===== config.mk =====
export PLATFORM = ihp-sg13g2
export DESIGN_NAME = ex_div
export DESIGN_NICKNAME = d
export VERILOG_FILES = /design/src/rtl/ex_div.sv
export SDC_FILE = /design/constraint.sdc
export NUM_CORES = 1
export LEC_CHECK = 0
export ABC_AREA = 1
export ABC_CLOCK_PERIOD_IN_PS = 3820
export BUFFER_PORTS_ARGS = -buffer_cell sg13g2_buf_2
export CAP_MARGIN = 15
export CORE_UTILIZATION = 50
export DETAILED_ROUTE_END_ITERATION = 16
export PLACE_DENSITY_LB_ADDON = 0.3
export SYNTH_ARGS = -nofsm -noshare
export SYNTH_HDL_FRONTEND = slang
export SYNTH_SLANG_ARGS = --single-unit

===== constraint.sdc =====
create_clock -name clk -period 3.82 [get_ports clk]
set_clock_uncertainty 0.2 [all_clocks]
set_input_delay 0.764 -clock clk [delete_from_list [all_inputs] [get_ports clk]]
set_output_delay 0.764 -clock clk [all_outputs]
set_load 0.01 [all_outputs]

===== src/rtl/ex_div.sv =====
// Multi-cycle restoring divider for the EX stage (DIV/DIVU).
// Produces {remainder, quotient}; one quotient bit per cycle.
module ex_div #(
  parameter int unsigned WIDTH = 32
) (
  input  logic               clk,
  input  logic               rst,
  input  logic               signed_div_i,
  input  logic [WIDTH-1:0]   opdata1_i,
  input  logic [WIDTH-1:0]   opdata2_i,
  input  logic               start_i,
  input  logic               annul_i,
  output logic [2*WIDTH-1:0] result_o,
  output logic               ready_o
);

  localparam int unsigned CNT_W = $clog2(WIDTH + 1);
  localparam int unsigned DVD_W = 2 * WIDTH + 1;

  typedef enum logic [1:0] {
    S_FREE   = 2'd0,
    S_BYZERO = 2'd1,
    S_ON     = 2'd2,
    S_END    = 2'd3
  } state_t;

  state_t             state, state_n;
  logic [CNT_W-1:0]   cnt, cnt_n;
  logic [DVD_W-1:0]   dvd, dvd_n;
  logic [WIDTH-1:0]   dvs, dvs_n;
  logic               sgn, sgn_n;
  logic               neg1, neg1_n;
  logic               neg2, neg2_n;
  logic [2*WIDTH-1:0] result_n;
  logic               ready_n;

  logic [WIDTH-1:0]   abs1_c, abs2_c;
  logic [WIDTH:0]     trial_c;
  logic [WIDTH-1:0]   quo_c, rem_c;

  // Magnitudes of the operands; the most negative value stays as-is and reads as unsigned.
  assign abs1_c = (signed_div_i && opdata1_i[WIDTH-1]) ? (~opdata1_i + WIDTH'(1)) : opdata1_i;
  assign abs2_c = (signed_div_i && opdata2_i[WIDTH-1]) ? (~opdata2_i + WIDTH'(1)) : opdata2_i;

  assign trial_c = {1'b0, dvd[2*WIDTH-1:WIDTH]} - {1'b0, dvs};

  // Sign fix-up: quotient sign from operand signs, remainder follows the dividend.
  assign quo_c = (sgn && (neg1 ^ neg2)) ? (~dvd[WIDTH-1:0] + WIDTH'(1)) : dvd[WIDTH-1:0];
  assign rem_c = (sgn && neg1) ? (~dvd[2*WIDTH:WIDTH+1] + WIDTH'(1)) : dvd[2*WIDTH:WIDTH+1];

  always_ff @(posedge clk or posedge rst) begin
    if (rst) begin
      state    <= S_FREE;
      cnt      <= '0;
      dvd      <= '0;
      dvs      <= '0;
      sgn      <= 1'b0;
      neg1     <= 1'b0;
      neg2     <= 1'b0;
      result_o <= '0;
      ready_o  <= 1'b0;
    end else begin
      state    <= state_n;
      cnt      <= cnt_n;
      dvd      <= dvd_n;
      dvs      <= dvs_n;
      sgn      <= sgn_n;
      neg1     <= neg1_n;
      neg2     <= neg2_n;
      result_o <= result_n;
      ready_o  <= ready_n;
    end
  end

  always_comb begin
    state_n  = state;
    cnt_n    = cnt;
    dvd_n    = dvd;
    dvs_n    = dvs;
    sgn_n    = sgn;
    neg1_n   = neg1;
    neg2_n   = neg2;
    result_n = result_o;
    ready_n  = ready_o;

    case (state)
      S_FREE: begin
        ready_n  = 1'b0;
        result_n = '0;
        if (start_i && !annul_i) begin
          sgn_n  = signed_div_i;
          neg1_n = opdata1_i[WIDTH-1];
          neg2_n = opdata2_i[WIDTH-1];
          dvd_n  = {WIDTH'(0), abs1_c, 1'b0};
          dvs_n  = abs2_c;
          cnt_n  = '0;
          state_n = (opdata2_i == '0) ? S_BYZERO : S_ON;
        end
      end
      S_BYZERO: begin
        result_n = '0;
        ready_n  = 1'b1;
        state_n  = S_END;
      end
      S_ON: begin
        if (annul_i) begin
          ready_n  = 1'b0;
          result_n = '0;
          state_n  = S_FREE;
        end else if (cnt < CNT_W'(WIDTH)) begin
          // Restoring step: keep the shifted partial remainder if the trial went negative.
          if (trial_c[WIDTH]) begin
            dvd_n = {dvd[2*WIDTH-1:0], 1'b0};
          end else begin
            dvd_n = {trial_c[WIDTH-1:0], dvd[WIDTH-1:0], 1'b1};
          end
          cnt_n = cnt + CNT_W'(1);
        end else begin
          result_n = {rem_c, quo_c};
          ready_n  = 1'b1;
          state_n  = S_END;
        end
      end
      S_END: begin
        if (!start_i) begin
          ready_n  = 1'b0;
          result_n = '0;
          state_n  = S_FREE;
        end
      end
      default: begin
        state_n = S_FREE;
      end
    endcase
  end

endmodule


==> results of run 1 <==
## area by class of cell
cell class / count / area, um2
multi-input combinational: 1107 / 9932
fill: 2203 / 15810
sequential: 173 / 8477
clock inverter: 13 / 70.76
inverter: 165 / 919.9
timing repair buffer: 312 / 2531
clock buffer: 49 / 1504
## flip-flops by register name (all words and copies together), names as in the netlist
name / count
result_o: 64
dvs: 32
ready_o: 1
cnt: 6
dvd: 65
neg1: 1
neg2: 1
sgn: 1
state: 2
## per-layer routing
metal   track usage (%)  up-vias  share of wire, %
Metal1                -     5653                 -
Metal2            24.96     4827                53
Metal3            15.36      256                43
Metal4           0.3150        2               4.2
Metal5                0        -             0.021
## synth_stat cells (all sizes together), types with 2 or more instances
library cell / number
or2: 4
nand3b: 19
xnor2: 43
nand3: 61
a21oi: 176
nor2b: 20
nor3: 16
dfrbpq: 173
inv: 165
a21o: 2
nor2: 170
xor2: 25
nand2b: 42
nand2: 289
nand4: 2
a22oi: 2
o21ai: 230
nor4: 3
buf: 79
## repair_timing
item                                    in CTS  in global routing
setup buffers                                0                 36
gates resized for setup                      0                 11
hold endpoints to repair                     0                  0
hold buffers                                 0                  0
endpoints found under the setup margin       0                 35
## where the power goes
part | total, W | switching, W | internal [W]
registers | 0.00371 | 0.000360 | 0.00335
logic | 0.00266 | 0.00168 | 0.000980
clock network | 0.00187 | 0.000612 | 0.00125
## worst max path at each step
stage,from,endpoint,slack (ns),cells after the start
floorplan,opdata2_i[1],state[0]$_DFFE_PP0P_,0.28,28
global placement,opdata2_i[1],state[0]$_DFFE_PP0P_,0.007,29
detailed placement,opdata2_i[1],state[0]$_DFFE_PP0P_,-0.08,29
CTS,dvd[33]$_DFFE_PP0P_,dvd[42]$_DFFE_PP0P_,0.14,38
global route,dvd[33]$_DFFE_PP0P_,dvd[43]$_DFFE_PP0P_,-0.006,38
finish,opdata2_i[1],dvs[11]$_DFFE_PP0P_,0.27,39
## metrics by stage
stage	cells	worst slack (ns)	util [%]	cell area (um2)	power [W]
2_1_floorplan	1524	0.2826	-	20050	0.005581
3_3_place_gp	1719	0.006980	54.90	21550	0.006224
3_5_place_dp	1721	-0.08307	54.93	21560	0.006315
4_1_cts	1783	0.1366	58.95	23140	0.008200
5_1_grt	1819	-0.006245	59.71	23430	0.008727
6_report	1819	0.2710	59.71	23430	0.008230
## worst reg2reg max path, stage delays in order, from the launching register on
cell	delay [ns]
dfrbpq_1	0.19
nor2_1	0.15
nand3_1	0.18
nor4_2	0.16
nand2_1	0.08
inv_1	0.06
nand2_1	0.11
nor2_2	0.10
nand3_1	0.14
nor2_1	0.13
nand2_1	0.07
inv_1	0.06
nand2_2	0.09
nor4_1	0.18
nand2_1	0.09
inv_1	0.08
nand3_1	0.16
nor2_1	0.11
nand2_1	0.10
nor3_2	0.14
and3_1	0.17
nand2_1	0.09
nor3_1	0.13
a21oi_1	0.12
a21oi_1	0.09
o21ai_1	0.08
o21ai_1	0.06
## cell families after synthesis
group,after synthesis,synth area share (%)
flip-flops,173,42.28
XOR/XNOR,68,4.924
AND/OR/NAND/NOR,628,25.74
buffers and inverters,244,8.345
AO/OA/AOI/OAI,411,18.71
==> summary.txt, run 1 <==
Worst setup path
  • Req. time, crit path: 3.87 ns
  • Reg2reg start: dvd[1]$_DFFE_PP0P_
  • Critical Path AT: 3.60 ns
  • Critical Path Start Type: primary input
  • Slowest CP cell: nand2b_2
  • Crit. End Element: flip-flop
  • Reg2reg end: result_o[31]$_DFFE_PP0P_
  • R2R cell count: 26
  • Critical path's most frequent cell: buf_1
  • WS Path Type: in2reg
  • Top delay family on crit path: buffers and inverters
  • CP bufs+invs: 29
  • Slowest stage delay, CP: 0.14 ns
  • CP Max Fanout: 2
  • Worst R2R Setup Slack: 0.36 ns

Placement
  • RD Place Congestion: 0.4890
  • Post-DP HPWL: 32,460 um
  • Port bufs: 133

Drt
  • Remaining DRCs: 0
  • Routed vias: 10,740
  • Routed len/inst: 23.14 um
  • Routed Antenna Nets: 0
  • Initial DRC count: 621
  • Metal2 WL: 22,270 um
  • Routed wl Metal3: 18,040 um
  • WL final: 42,090 um
  • Metal4 WL: 1772 um
  • Vias per std cell: 5.903
  • Initial DRT Pass Iterations: 5

Floorplan
  • Well Taps: 0
  • DIE HEIGHT: 235.2 um
  • FP Rows: 52
  • Starting Density: 51.07%
  • Die area: 0.05533 mm2
  • Core area: 0.03925 mm2
  • Die W: 235.2 um
  • Top Ports: 134

Clocking
  • Clock latency on the worst-skew pair: 0.37 ns
  • H-Tree Depth: 5
  • Longest Clk Path Bufs: 3
  • Clk slew on worst S/H paths: 0.03 ns
  • Root buffer cell: buf_8
  • Sink Count: 173
  • CTS buffer count: 49
  • Clock tree from TritonCTS: built

Pwr
  • VDD IR max: 8525 uV
  • Leak pwr: 1110 nW
  • Pwr/cell area: 351.2 mW/mm2

STA
  • Pins over their fanout limit: 1
  • Final-report hold violation count: 0
  • F_max: 281.8 MHz
  • Final min period: 3.549 ns
  • Slew HR: 86.46%
  • Final slew viol count: 0
  • Worst Tran Pin Value: 0.3395 ns
  • Hold_ws: 0.08117 ns
  • Setup TNS: 0 ns
  • Crit share post-route: 92.91%
  • Final setup fails: 0

Worst hold path
  • Hold endpoint: cnt[4]$_DFFE_PP0P_
  • Hold Path Class: reg2reg
  • HP Start: cnt[4]$_DFFE_PP0P_
  • Hold depth: 2

Synth
  • Mean Syn Cell Area: 13.15 um2
  • Yosys cell types: 34
  • Synth area leader: dfrbpq_1
  • Mapped cell area: 0.02005 mm2
  • Primary FF master, synth: dfrbpq_1
  • Syn Nets: 1,593
  • Warnings from Yosys: 1
  • Seq cells post-synth: 173
  • Yosys top cell area share: 42.28%
  • Synth top area cells: dfrbpq_1 (42%), o21ai_1 (10%), nand2_1 (10%)
  • Synthesized instance count: 1,524
  • Part of the Yosys area used for sequential elements: 42.28%

Layout
  • Most frequent cells in the layout: nand2_1 (274), o21ai_1 (230), buf_1 (176), a21oi_1 (175), dfrbpq_1 (172)
  • Nets: 1,877
  • Area added between synthesis and finish: 16.91%
  • Most common cell after layout, fill and taps aside: nand2_1
  • Ant diodes: 0
  • Share of cells above drive strength 1: 13.74%

GRT
  • Total global-route track usage: 9.912%
  • Number of global-route vias before repair: 10,420
  • Grt ovf: 0
  • Initial antenna violation count: 0
  • First-pass GRT wire length: 65,690 um
  • Largest net degree at the start of global routing: 17

Run
  • Max cap viols: 0

Run status
  • Failing checks: max-fanout violations
  • Status: complete, but fails checks
Note: power is estimated with default switching activity, not from simulation.
==> run 2: changes to the inputs <==
Settings changed: CELL_PAD_IN_SITES_DETAIL_PLACEMENT set to 0, CELL_PAD_IN_SITES_GLOBAL_PLACEMENT set to 1, CORE_UTILIZATION 50 to 41, PLACE_DENSITY_LB_ADDON 0.3 to 0.1.
==> run 2 against run 1 <==
Against the previous run: the run still ends with max-fanout violations unresolved; fmax is 2.9% higher; combinational power is 3% lower; final cell count down 1.9%; critical endpoint is now state[0]$_DFFE_PP0P_; largest cell class unchanged; largest power group unchanged.
==> summary.txt, run 2 (synthesis results as in run 1) <==
Layout
  • Max FFs per register: 65
  • Most common cell after layout, fill and taps aside: nand2_1
  • Share of cells above drive strength 1: 14.13%
  • Top flop regs: dvd (65), result_o (64), dvs (32)
  • Ant diodes: 0
  • Fillers: 3,022
  • Largest reg by FF count: dvd
  • Most frequent cells in the layout: nand2_1 (273), o21ai_1 (230), a21oi_1 (175), dfrbpq_1 (172), inv_1 (170)
  • Design area: 0.02318 mm2
  • Nets: 1,842
  • Area added between synthesis and finish: 15.63%

GRT
  • Grt ovf: 0
  • First-pass GRT wire length: 65,830 um
  • Initial antenna violation count: 0
  • Total global-route track usage: 8.496%
  • Number of global-route vias before repair: 10,440
  • Largest net degree at the start of global routing: 17

Clocking
  • Root buffer cell: buf_8
  • Sink Count: 173
  • Clk slew on worst S/H paths: 0.03 ns
  • H-Tree Depth: 5
  • Hold-fix buffers, CTS: 0
  • CTS buffer count: 49
  • Clock tree from TritonCTS: built
  • Clock latency on the worst-skew pair: 0.37 ns
  • Longest Clk Path Bufs: 3

STA
  • RSZ-0062 raised after global routing: false
  • Final slew viol count: 0
  • Final-report hold violation count: 0
  • Pins over their fanout limit: 1
  • Final min period: 3.448 ns
  • Final setup fails: 0
  • Worst Tran Pin Value: 0.4994 ns
  • F_max: 290.0 MHz
  • Crit share post-route: 90.26%
  • Hold_ws: 0.08310 ns
  • Slew HR: 80.08%

Floorplan
  • Starting Density: 41.41%
  • Top Ports: 134
  • Well Taps: 0
  • FP Rows: 58
  • Core area: 0.04841 mm2
  • Die W: 256.1 um
  • Die area: 0.06559 mm2
  • DIE HEIGHT: 256.1 um

Worst setup path
  • Req. time, crit path: 3.86 ns
  • Critical Path AT: 3.49 ns
  • Crit. End Element: flip-flop
  • Slowest CP cell: nor3_2
  • CP Max Fanout: 2
  • Critical path's most frequent cell: nand2b_2
  • Critical Path Start Type: primary input
  • Slowest stage delay, CP: 0.16 ns
  • WS Path Type: in2reg

Drt
  • Routed Antenna Nets: 0
  • Remaining DRCs: 0
  • Initial DRC count: 455
  • Initial DRT Pass Iterations: 4
  • WL final: 42,140 um
  • Routed vias: 10,110
  • Routed len/inst: 23.62 um
  • Vias per std cell: 5.669

Run
  • Max cap viols: 0

Placement
  • Placed cell areas: 0.02152 mm2
  • RD Place Congestion: 0.4707
  • Post-DP HPWL: 33,330 um
  • Port bufs: 133

Run status
  • Failing checks: max-fanout violations
  • Status: complete, but fails checks

Pwr
  • VDD IR max: 15,600 uV
  • Pwr/cell area: 351.6 mW/mm2
  • Leak pwr: 1675 nW

Worst hold path
  • Hold Path Class: reg2reg
==> run 2: cell types whose count changed in the layout (fill, tap and decap cells not counted), moves of 2 or more <==
cell / delta
nor2_2: +2
buf_1: -36
buf_2: +2
nor2_1: -2
==> run 2: timing repair <==
item	4_1_cts	5_1_grt
endpoints found under the setup margin	0	39
setup buffers	0	6
resized for setup	0	12
==> run 2: layer usage <==
metal   part of all wire, %  track usage, %  routed length, um
Metal4                  1.4          0.1451                585
Metal5                    0               0                  0
Metal2                   51           19.07              21410
Metal3                   48           15.09              20150
==> run 2: where the power goes <==
group          internal [W]  switching, W
sequential          0.00335      0.000342
clock               0.00125      0.000624
combinational      0.000959       0.00162
total               0.00556       0.00259
==> run 2: worst paths after layout <==
check                                          from                        to  slack [ns]  cells past startpoint
setup / recovery                       opdata2_i[1]      state[0]$_DFFE_PP0P_        0.37                     29
hold / removal             result_o[55]$_DFFE_PP0P_  result_o[55]$_DFFE_PP0P_        0.08                      2
setup reg to reg                dvd[34]$_DFFE_PP0P_  result_o[63]$_DFFE_PP0P_        0.45                     33
hold reg to reg            result_o[55]$_DFFE_PP0P_  result_o[55]$_DFFE_PP0P_        0.08                      2
max in group asynchronous                       rst       dvs[18]$_DFFE_PP0P_        2.03                      6
min in group asynchronous                       rst        dvd[8]$_DFFE_PP0P_        0.66                      3
==> run 2: cell type report <==
class	instances	area, um2	area share (%)
Sequential cell	173	8477	36.57
Timing Repair Buffer	277	2273	9.808
Inverter	165	919.9	3.969
Clock inverter	13	70.76	0.3053
Clock buffer	49	1504	6.489
Multi-Input combinational cell	1107	9934	42.86
==> run 2: stage by stage <==
stage	std cells	util, %	TNS, ns	power [W]	setup WS, ns
global placement	1716	44.46	0	0.006265	0.01076
finish	1784	47.88	0	0.008149	0.3720
floorplan	1524	-	0	0.005581	0.2826
CTS	1778	47.71	0	0.008195	0.2384
detailed placement	1716	44.46	-0.2905	0.006292	-0.08776
global route	1784	47.88	0	0.008710	0.009386
==> run 2: critical path, delay by kind of cell <==
kind            cells  cell delay (ns)
simple gates       25             2.46
buf+inv             2             0.10
compound gates      2             0.15
